[src/rtl/frame_bank_scheduler_if.sv]
// Handshake/bank-select bundle between DATA_FSM/VGA timing (master) and frame_bank_scheduler (slave).
// Optional macro UNDERRUN_CNT_EN adds the underrun_cnt signal.
interface frame_bank_scheduler_if #(
  parameter int unsigned NUM_BANKS = 4,
  parameter int unsigned IDX_W     = $clog2(NUM_BANKS)
);
  logic                 init;
  logic                 wr_done;
  logic                 frame_end;
  logic                 start_req;
  logic [NUM_BANKS-1:0] wr_bank;
  logic [NUM_BANKS-1:0] rd_bank;
  logic                 rd_valid;
  logic [IDX_W-1:0]     rd_idx;
  logic [IDX_W:0]       fill_level;
  logic                 underrun;
`ifdef UNDERRUN_CNT_EN
  logic [15:0]          underrun_cnt;
`endif

  modport master (
    output init, wr_done, frame_end,
`ifdef UNDERRUN_CNT_EN
    input  underrun_cnt,
`endif
    input  start_req, wr_bank, rd_bank, rd_valid, rd_idx, fill_level, underrun
  );

  modport slave (
    input  init, wr_done, frame_end,
`ifdef UNDERRUN_CNT_EN
    output underrun_cnt,
`endif
    output start_req, wr_bank, rd_bank, rd_valid, rd_idx, fill_level, underrun
  );
endinterface

[src/rtl/frame_bank_scheduler.sv]
// Ring of NUM_BANKS frame banks: writer fills empty banks, VGA reader shows full ones with
// prefill, per-frame repeat and sticky underrun. Optional macro UNDERRUN_CNT_EN adds underrun_cnt.
module frame_bank_scheduler #(
  parameter int unsigned NUM_BANKS     = 4,
  parameter int unsigned PREFILL_BANKS = 2,
  parameter int unsigned FRAME_REPEAT  = 2,
  parameter int unsigned IDX_W         = $clog2(NUM_BANKS)
) (
  input logic                   CLK_40,
  input logic                   reset,
  frame_bank_scheduler_if.slave bus
);

  typedef enum logic [1:0] {StIdle, StPrefill, StPlay} state_e;

  state_e               state_q, state_d;
  logic [NUM_BANKS-1:0] full_q, full_d;
  logic [IDX_W-1:0]     wr_idx_q, wr_idx_d;
  logic [IDX_W-1:0]     rd_idx_q, rd_idx_d;
  logic [7:0]           rep_q, rep_d;
  logic                 pend_q, pend_d;
  logic                 start_q, start_d;
  logic [IDX_W:0]       fill_q, fill_d;
  logic                 under_q, under_d;
`ifdef UNDERRUN_CNT_EN
  logic [15:0]          ucnt_q, ucnt_d;
`endif

  logic                 wr_fire;
  logic                 release_bank;
  logic [IDX_W-1:0]     rd_next;

  function automatic logic [IDX_W-1:0] inc_idx(input logic [IDX_W-1:0] i);
    if (i == IDX_W'(NUM_BANKS - 1)) begin
      return '0;
    end
    return i + 1'b1;
  endfunction

  always_comb begin
    state_d      = state_q;
    full_d       = full_q;
    wr_idx_d     = wr_idx_q;
    rd_idx_d     = rd_idx_q;
    rep_d        = rep_q;
    pend_d       = pend_q;
    start_d      = 1'b0;
    under_d      = under_q;
`ifdef UNDERRUN_CNT_EN
    ucnt_d       = ucnt_q;
`endif
    release_bank = 1'b0;
    rd_next      = inc_idx(rd_idx_q);
    wr_fire      = pend_q && bus.wr_done && (state_q != StIdle);

    case (state_q)
      StIdle:    if (bus.init) state_d = StPrefill;
      StPrefill: if (fill_q >= (IDX_W+1)'(PREFILL_BANKS)) state_d = StPlay;
      StPlay:    state_d = StPlay;
      default:   state_d = StIdle;
    endcase

    // Write engine: one outstanding write at a time, only into an empty bank.
    if (state_q != StIdle) begin
      if (wr_fire) begin
        full_d[wr_idx_q] = 1'b1;
        pend_d           = 1'b0;
        wr_idx_d         = inc_idx(wr_idx_q);
      end else if (!pend_q && !full_q[wr_idx_q]) begin
        start_d = 1'b1;
        pend_d  = 1'b1;
      end
    end

    // Read engine; a completing write into the next bank counts as full (bypass).
    if (state_q == StPlay && bus.frame_end) begin
      if (rep_q < 8'(FRAME_REPEAT - 1)) begin
        rep_d = rep_q + 8'd1;
      end else if (full_q[rd_next] || (wr_fire && wr_idx_q == rd_next)) begin
        full_d[rd_idx_q] = 1'b0;
        rd_idx_d         = rd_next;
        rep_d            = 8'd0;
        release_bank     = 1'b1;
      end else begin
        under_d = 1'b1;
`ifdef UNDERRUN_CNT_EN
        if (ucnt_q != 16'hFFFF) ucnt_d = ucnt_q + 16'd1;
`endif
      end
    end

    case ({wr_fire, release_bank})
      2'b10:   fill_d = fill_q + (IDX_W+1)'(1);
      2'b01:   fill_d = fill_q - (IDX_W+1)'(1);
      default: fill_d = fill_q;
    endcase
  end

  always_ff @(posedge CLK_40) begin
    if (!reset) begin
      state_q  <= StIdle;
      full_q   <= '0;
      wr_idx_q <= '0;
      rd_idx_q <= '0;
      rep_q    <= '0;
      pend_q   <= 1'b0;
      start_q  <= 1'b0;
      fill_q   <= '0;
      under_q  <= 1'b0;
`ifdef UNDERRUN_CNT_EN
      ucnt_q   <= '0;
`endif
    end else begin
      state_q  <= state_d;
      full_q   <= full_d;
      wr_idx_q <= wr_idx_d;
      rd_idx_q <= rd_idx_d;
      rep_q    <= rep_d;
      pend_q   <= pend_d;
      start_q  <= start_d;
      fill_q   <= fill_d;
      under_q  <= under_d;
`ifdef UNDERRUN_CNT_EN
      ucnt_q   <= ucnt_d;
`endif
    end
  end

  assign bus.start_req  = start_q;
  assign bus.wr_bank    = pend_q ? (NUM_BANKS'(1) << wr_idx_q) : '0;
  assign bus.rd_valid   = (state_q == StPlay);
  assign bus.rd_bank    = (state_q == StPlay) ? (NUM_BANKS'(1) << rd_idx_q) : '0;
  assign bus.rd_idx     = rd_idx_q;
  assign bus.fill_level = fill_q;
  assign bus.underrun   = under_q;
`ifdef UNDERRUN_CNT_EN
  assign bus.underrun_cnt = ucnt_q;
`endif

endmodule

[src/flat_wrapper.sv]
// flat-port wrapper written by rule: the top's interface ports become plain ports
module frame_bank_scheduler_flat 
#(
  parameter int unsigned NUM_BANKS     = 4,
  parameter int unsigned PREFILL_BANKS = 2,
  parameter int unsigned FRAME_REPEAT  = 2,
  parameter int unsigned IDX_W         = $clog2(NUM_BANKS)
)
  (CLK_40, reset, bus_init, bus_wr_done, bus_frame_end, bus_start_req, bus_wr_bank, bus_rd_bank, bus_rd_valid, bus_rd_idx, bus_fill_level, bus_underrun);
  frame_bank_scheduler_if #(.NUM_BANKS(NUM_BANKS), .IDX_W(IDX_W)) bus_i ();
  input logic CLK_40;
  input logic reset;
  input wire logic [$bits(bus_i.init)-1:0] bus_init;
  input wire logic [$bits(bus_i.wr_done)-1:0] bus_wr_done;
  input wire logic [$bits(bus_i.frame_end)-1:0] bus_frame_end;
  output wire logic [$bits(bus_i.start_req)-1:0] bus_start_req;
  output wire logic [$bits(bus_i.wr_bank)-1:0] bus_wr_bank;
  output wire logic [$bits(bus_i.rd_bank)-1:0] bus_rd_bank;
  output wire logic [$bits(bus_i.rd_valid)-1:0] bus_rd_valid;
  output wire logic [$bits(bus_i.rd_idx)-1:0] bus_rd_idx;
  output wire logic [$bits(bus_i.fill_level)-1:0] bus_fill_level;
  output wire logic [$bits(bus_i.underrun)-1:0] bus_underrun;
  assign bus_i.init = bus_init;
  assign bus_i.wr_done = bus_wr_done;
  assign bus_i.frame_end = bus_frame_end;
  assign bus_start_req = bus_i.start_req;
  assign bus_wr_bank = bus_i.wr_bank;
  assign bus_rd_bank = bus_i.rd_bank;
  assign bus_rd_valid = bus_i.rd_valid;
  assign bus_rd_idx = bus_i.rd_idx;
  assign bus_fill_level = bus_i.fill_level;
  assign bus_underrun = bus_i.underrun;
  frame_bank_scheduler #(.NUM_BANKS(NUM_BANKS), .PREFILL_BANKS(PREFILL_BANKS), .FRAME_REPEAT(FRAME_REPEAT), .IDX_W(IDX_W)) u_core (.CLK_40(CLK_40), .reset(reset), .bus(bus_i));
endmodule
[config.mk]
export PLATFORM = asap7
export DESIGN_NAME = frame_bank_scheduler_flat
export DESIGN_NICKNAME = d
export VERILOG_FILES = /design/src/rtl/frame_bank_scheduler_if.sv /design/src/rtl/frame_bank_scheduler.sv /design/src/flat_wrapper.sv
export SDC_FILE = /design/constraint.sdc
export NUM_CORES = 1
export LEC_CHECK = 0
export BUFFER_PORTS_ARGS = -buffer_cell BUFx3_ASAP7_75t_R
export CAP_MARGIN = 20
export CORE_AREA = 1.5 1.5 6.6 6.8
export CORNER = TC
export DETAILED_ROUTE_END_ITERATION = 12
export DIE_AREA = 0 0 8.1 8.3
export GPL_TIMING_DRIVEN = 0
export PLACE_DENSITY = 0.79
export SYNTH_ARGS = -nofsm -noshare
export SYNTH_HDL_FRONTEND = slang
export SYNTH_SLANG_ARGS = --single-unit
[constraint.sdc]
# times in ps, capacitances in fF
create_clock -name CLK_40 -period 580 [get_ports CLK_40]
set_input_delay 29 -clock CLK_40 [delete_from_list [all_inputs] [get_ports CLK_40]]
set_output_delay 29 -clock CLK_40 [all_outputs]
set_load 3 [all_outputs]
==> impl_metrics.env, run 1 <==
export IMPL_postSynthAreaPerCell_um2=0.1224
export IMPL_ir_worst_vdd_v=0.001644
export IMPL_num_rows=19
export IMPL_gp_congestion=0.5236
export IMPL_skew_ps=3.241
export IMPL_place_ws_ps=205.4
export IMPL_grt_ovfl_total=0
export IMPL_arrival_ps=409
export IMPL_ys_ff_latch=17
export IMPL_hold_buffers=0
export IMPL_grt_pass1_wl_um=443
export IMPL_max_freq_ghz=2.688
export IMPL_path_clk_slew_ps=30
export IMPL_drt_initial_drc_count=27
export IMPL_cts_resized=0
export IMPL_ys_seq_area_frac=0.3431
export IMPL_drc=0
export IMPL_syn2layout_area_growth_pct=21.79
export IMPL_antenna_cells=0
export IMPL_min_period_ps=372.0
export IMPL_slew_violations=0
export IMPL_nets=149
export IMPL_cts_made_buffers=3
export IMPL_drt_pass1_iter_count=3
export IMPL_core_um2=26.04
export IMPL_clk_path_buf_depth=2
export IMPL_synth_nets=124
export IMPL_cts_tree="built"
export IMPL_multiInputGateArea_um2=8.092
export IMPL_finalSetupViolCount=0
export IMPL_relSlewSlack=0.8039
export IMPL_cap_violations=0
export IMPL_wl_um=268
export IMPL_die_w_um=8.100
export IMPL_powerDensity_nw_per_um2=3566
export IMPL_dp_hpwl_um=213.3
export IMPL_synth_area_um2=14.45
export IMPL_crit_type="reg2reg"
export IMPL_wl_per_cell_um=1.489
export IMPL_hold_violations=0
export IMPL_dieArea_um2=67.23
export IMPL_seq_area_um2=4.957
export IMPL_fin_util=0.6758
export IMPL_rsz0062_at_grt="no"
export IMPL_min_path_type="in2reg"
export IMPL_p_leak_uw=0.01918
export IMPL_grt_use_total=0.04963
export IMPL_antenna_left=0
export IMPL_end_kind="register"
export IMPL_worstPathRequired_ps=617
export IMPL_critical_path_max_fanout=6
export IMPL_clock_sinks=17
export IMPL_grt_pass1_vias=1093
export IMPL_cts_setup_buffers=0
export IMPL_final_period_utilization=0.6414
export IMPL_initial_core_util=0.5549
export IMPL_drive_gt1_frac=0.4014
export IMPL_cp_start_kind="register"
export IMPL_yosys_warnings=1
export IMPL_tns_ps=0
export IMPL_p_total_uw=62.75
export IMPL_port_buffers=20
export IMPL_vias=1062
export IMPL_root_buffer="BUFx2"
export IMPL_die_h_um=8.300
export IMPL_synth_cells=118
export IMPL_worst_pin_slew_ps=62.76
export IMPL_grt_max_degree=11
export IMPL_io_pins=21
export IMPL_h_tree_depth=1
export IMPL_clk_latency_ps=44
export IMPL_outcome="complete, no violations"
export IMPL_synth_cell_types=26
export IMPL_via_per_inst=5.900
export IMPL_setup_ws_ps=208.0
export IMPL_fillers=143
[path summary, 6_finish.rpt]
| path | from | end | slack, ps | depth (start not counted) |
|---|---|---|---|---|
| setup / recovery | u_core.state_q[1] | u_core.bus.fill_level[2] | 208 | 10 |
| hold / removal | reset | u_core.bus.start_req | 8 | 2 |
| setup reg to reg | u_core.state_q[1] | u_core.bus.fill_level[2] | 208 | 10 |
| hold reg to reg | u_core.pend_q | u_core.bus.start_req | 63 | 1 |
[critical path: stages, from the launching register on]
cell and delay [ps]:
DFFHQNx1 74, NAND2x1 37, AND4x1 43, AOI211x1 41, OR3x1 40, BUFx6f 21
FAx1 29, NAND2x1 14, AO21x1 28, AOI21x1 13, OA21x2 22
[power by group]
group	internal (uW)	total [uW]	leakage (uW)	switching (uW)
logic	4.02	8.36	0.0152	4.33
clock network	7.04	17.8	0.000273	10.8
registers	35.8	36.6	0.00374	0.730
[per-stage QoR]
| step | cells | area (um^2) | hold slack [ps] |
|---|---|---|---|
| after floorplan | 118 | 14.45 | 33.71 |
| after global placement | 176 | 17.31 | 59.34 |
| after detailed placement | 176 | 17.31 | 60.57 |
| after CTS | 180 | 17.60 | 8.013 |
| after global routing | 180 | 17.60 | 8.444 |
| final | 180 | 17.60 | 8.282 |
[layout by cell type, fill, tap and decap left out, types with 2 or more instances in the layout]
cell type and n:
OA21x2 6, OA211x2 7, BUFx6f 2, OR4x1 3, BUFx3 21, BUFx2 6
DFFHQNx1 17, AND3x1 16, AND2x2 7, OR3x1 4, NAND2x1 7, AO21x1 11
OAI21x1 2, XNOR2x2 4, INVx1 16, AND4x1 3
[state kept, by name (all words and copies together), names as in the netlist]
name	count
u_core.full_q	4
u_core.bus.fill_level	3
u_core.bus.rd_idx	2
u_core.state_q	2
u_core.wr_idx_q	2
u_core.bus.start_req	1
u_core.bus.underrun	1
u_core.pend_q	1
u_core.rep_q	1
[area by class of cell]
| class | count | share of cell area |
|---|---|---|
| multi-input cells | 78 | 0.4598 |
| flip-flops and latches | 17 | 0.2817 |
| repair buffers | 20 | 0.09942 |
| well taps | 38 | 0.06297 |
| inverters | 17 | 0.04308 |
| plain buffers | 6 | 0.03645 |
| clock buffers | 4 | 0.01657 |
[Yosys cell counts]
library cell	n	area, um^2
OAI21x1	2	0.2333
BUFx6f	2	0.2916
XNOR2x2	4	0.6415
AOI21x1	1	0.1166
NAND3x1	1	0.1604
AND3x1	16	1.400
OA21x2	6	0.6124
AND2x2	7	0.6124
OR2x2	1	0.08748
AO21x1	11	0.9623
NOR2x1	1	0.08748
AO211x2	1	0.2333
OR3x1	4	0.3499
FAx1	1	0.2041
OR4x1	3	0.3062
XOR2x1	1	0.1750
AOI211x1	1	0.1750
INVx1	16	0.6998
BUFx4f	1	0.1166
INVx2	1	0.05832
NAND2x1	7	0.6124
AND4x1	3	0.3062
DFFHQNx1	17	4.957
BUFx3	1	0.08748
OA211x2	7	0.8165
BUFx2	2	0.1458
[per-layer routing]
metal  GRT usage  up-vias  routed length [um]
M6             0        0                   0
M5       0.02001        0                  15
M4       0.01802       16                  20
M3        0.1044       47                 125
M7             0        -                   0
M2       0.09872      553                 106
M1             -      446                   -
[cells by family (layout without fill, tap and decap cells)]
kind of cell	count (synthesis)	after routing	share of synthesized area
compound gates	29	29	0.2180
xor+xnor	5	5	0.05651
fa+ha+maj	1	1	0.01413
buf+inv	23	47	0.09687
flops	17	17	0.3431
simple gates	43	43	0.2714
No activity file was read; power rests on OpenSTA's default activity.
==> run 2: changes to the inputs <==
Settings changed: CORE_AREA 1.5 1.5 6.6 6.8 to 1.5 1.5 7.1 7.3, DIE_AREA 0 0 8.1 8.3 to 0 0 8.6 8.8, PLACE_DENSITY 0.79 to 0.7.
Clock period 580 ps to 320 ps, I/O delays scaled along.
==> impl_metrics.env, run 2 (same netlist as run 1, synthesis figures left out) <==
export IMPL_critPathLaunch="u_core.bus.rd_idx[0]"
export IMPL_path_clk_slew_ps=29
export IMPL_worst_pin_slew_ps=52.63
export IMPL_grt_ovfl_total=0
export IMPL_arrival_ps=364
export IMPL_mostFrequentLayoutCells="BUFx3, DFFHQNx1, AND3x1, INVx1, AO21x1"
export IMPL_clk_path_buf_depth=2
export IMPL_hold_end="u_core.bus.start_req"
export IMPL_io_pins=21
export IMPL_seq_area_um2=4.957
export IMPL_finalSetupViolCount=2
export IMPL_rsz0062_at_grt="yes"
export IMPL_grt_pass1_wl_um=473
export IMPL_powerDensity_nw_per_um2=6046
export IMPL_p_leak_uw=0.02215
export IMPL_rrSetupSlack_ps=-8
export IMPL_drive_gt1_frac=0.4615
export IMPL_antenna_cells=0
export IMPL_min_period_ps=328.0
export IMPL_fin_util=0.6029
export IMPL_p_total_uw=115.0
export IMPL_via_per_inst=5.778
export IMPL_multiInputGateArea_um2=8.092
export IMPL_final_period_utilization=1.025
export IMPL_outcome="finished with violations"
export IMPL_min_path_type="in2reg"
export IMPL_place_inst=180
export IMPL_clk_latency_ps=44
export IMPL_reg2regPathDepth=10
export IMPL_clkPwrFrac=0.280
export IMPL_timing_rr_start="u_core.bus.rd_idx[0]"
export IMPL_comb_power_share=0.144
export IMPL_dp_hpwl_um=211.2
export IMPL_crit_type="reg2reg"
export IMPL_cap_violations=0
export IMPL_drt_initial_drc_count=17
export IMPL_worstHoldStart="reset"
export IMPL_die_h_um=8.800
export IMPL_violations="setup timing"
export IMPL_dieArea_um2=75.68
export IMPL_vias=1144
export IMPL_cts_tree="built"
export IMPL_h_tree_depth=1
export IMPL_min_path_cells=3
export IMPL_grt_use_total=0.04703
export IMPL_gp_congestion=0.4931
export IMPL_nets=163
export IMPL_layout_commonest_cell="BUFx3"
export IMPL_grt_max_degree=11
export IMPL_top_register="u_core.full_q"
export IMPL_ir_worst_vdd_v=0.003452
export IMPL_power_internal_uw=86.02
export IMPL_relSlewSlack=0.8355
export IMPL_p_seq_frac=0.577
export IMPL_clock_sinks=17
export IMPL_setup_ws_ps=-7.960
export IMPL_num_rows=21
export IMPL_core_um2=31.54
export IMPL_worstReg2RegEnd="u_core.bus.fill_level[2]"
export IMPL_initial_core_util=0.4582
export IMPL_root_buffer="BUFx2"
export IMPL_worstPathRequired_ps=356
export IMPL_syn2layout_area_growth_pct=31.58
export IMPL_swShare=0.2515
export IMPL_port_buffers=20
export IMPL_end_kind="register"
export IMPL_hold_ws_ps=12.26
export IMPL_largest_reg_flops=4
export IMPL_place_ws_ps=-52.77
export IMPL_die_w_um=8.600
export IMPL_fillers=187
export IMPL_critical_path_max_fanout=2
export IMPL_drc=0
export IMPL_cts_made_buffers=3
export IMPL_drt_pass1_iter_count=2
export IMPL_slew_violations=0
export IMPL_wl_per_cell_um=1.419
export IMPL_final_cell_count_no_fill=198
export IMPL_grt_pass1_vias=1098
export IMPL_skew_ps=3.030
export IMPL_max_freq_ghz=3.049
export IMPL_hold_violations=0
export IMPL_cp_start_kind="register"
export IMPL_antenna_left=0
export IMPL_p_switching_uw=28.91
export IMPL_wl_um=281
run 2: metal layers:
layer,GRT usage,routed length [um],vias to the layer above
M1,-,-,474
M2,0.09575,112,605
M3,0.09677,140,49
M4,0.01798,19,16
M5,0.01759,9,0
M6,0,0,0
M7,0,0,-
run 2: metrics by stage:
step	area (um^2)	setup TNS, ps
floorplan	14.45	-49.96
global placement	17.42	-87.64
detailed placement	17.42	-95.21
CTS	18.47	-6.248
global route	19.01	-30.78
finish	19.01	-8.836
run 2: what timing repair did:
| action | in CTS | in global routing |
|---|---|---|
| hold buffers | 2 | 0 |
| resized for setup | 1 | 1 |
| setup endpoints to repair | 2 | 2 |
| pin swaps | 2 | 8 |
| endpoints found under the hold margin | 2 | 0 |
| setup buffers | 7 | 6 |
run 2: worst max-delay path by stage:
stage	to	slack, ps	cells past startpoint
global placement	u_core.bus.fill_level[2]	-48	10
detailed placement	u_core.bus.fill_level[2]	-53	10
finish	u_core.bus.fill_level[2]	-8	10
floorplan	u_core.bus.fill_level[2]	-29	11
global route	u_core.bus.fill_level[2]	-20	10
CTS	u_core.bus.fill_level[2]	-6	10
run 2: final cells by class:
cell class,count,area share
inverter,17,0.04064
sequential,17,0.2607
buffer,5,0.02761
multi-input combinational,78,0.4256
tap,42,0.06442
clock buffer,4,0.01534
timing repair buffer,35,0.1656
run 2: power groups by stage:
stage | clock [uW] | combinational (uW) | sequential [uW]
2_1_floorplan | 0 | 10.8 | 68.9
3_3_place_gp | 0 | 15.1 | 69.0
6_report | 32.1 | 16.5 | 66.3
5_1_grt | 34.9 | 17.3 | 66.4
3_5_place_dp | 0 | 15.2 | 69.0
4_1_cts | 32.8 | 15.9 | 66.2
run 2: critical path: stages (launching register included):
cell	delay [ps]
DFFHQNx1	64
BUFx6f	23
XOR2x1	18
AND4x1	36
AOI211x1	25
OR3x1	42
FAx1	34
NAND2x1	13
AO21x1	28
AOI21x1	13
OA21x2	23
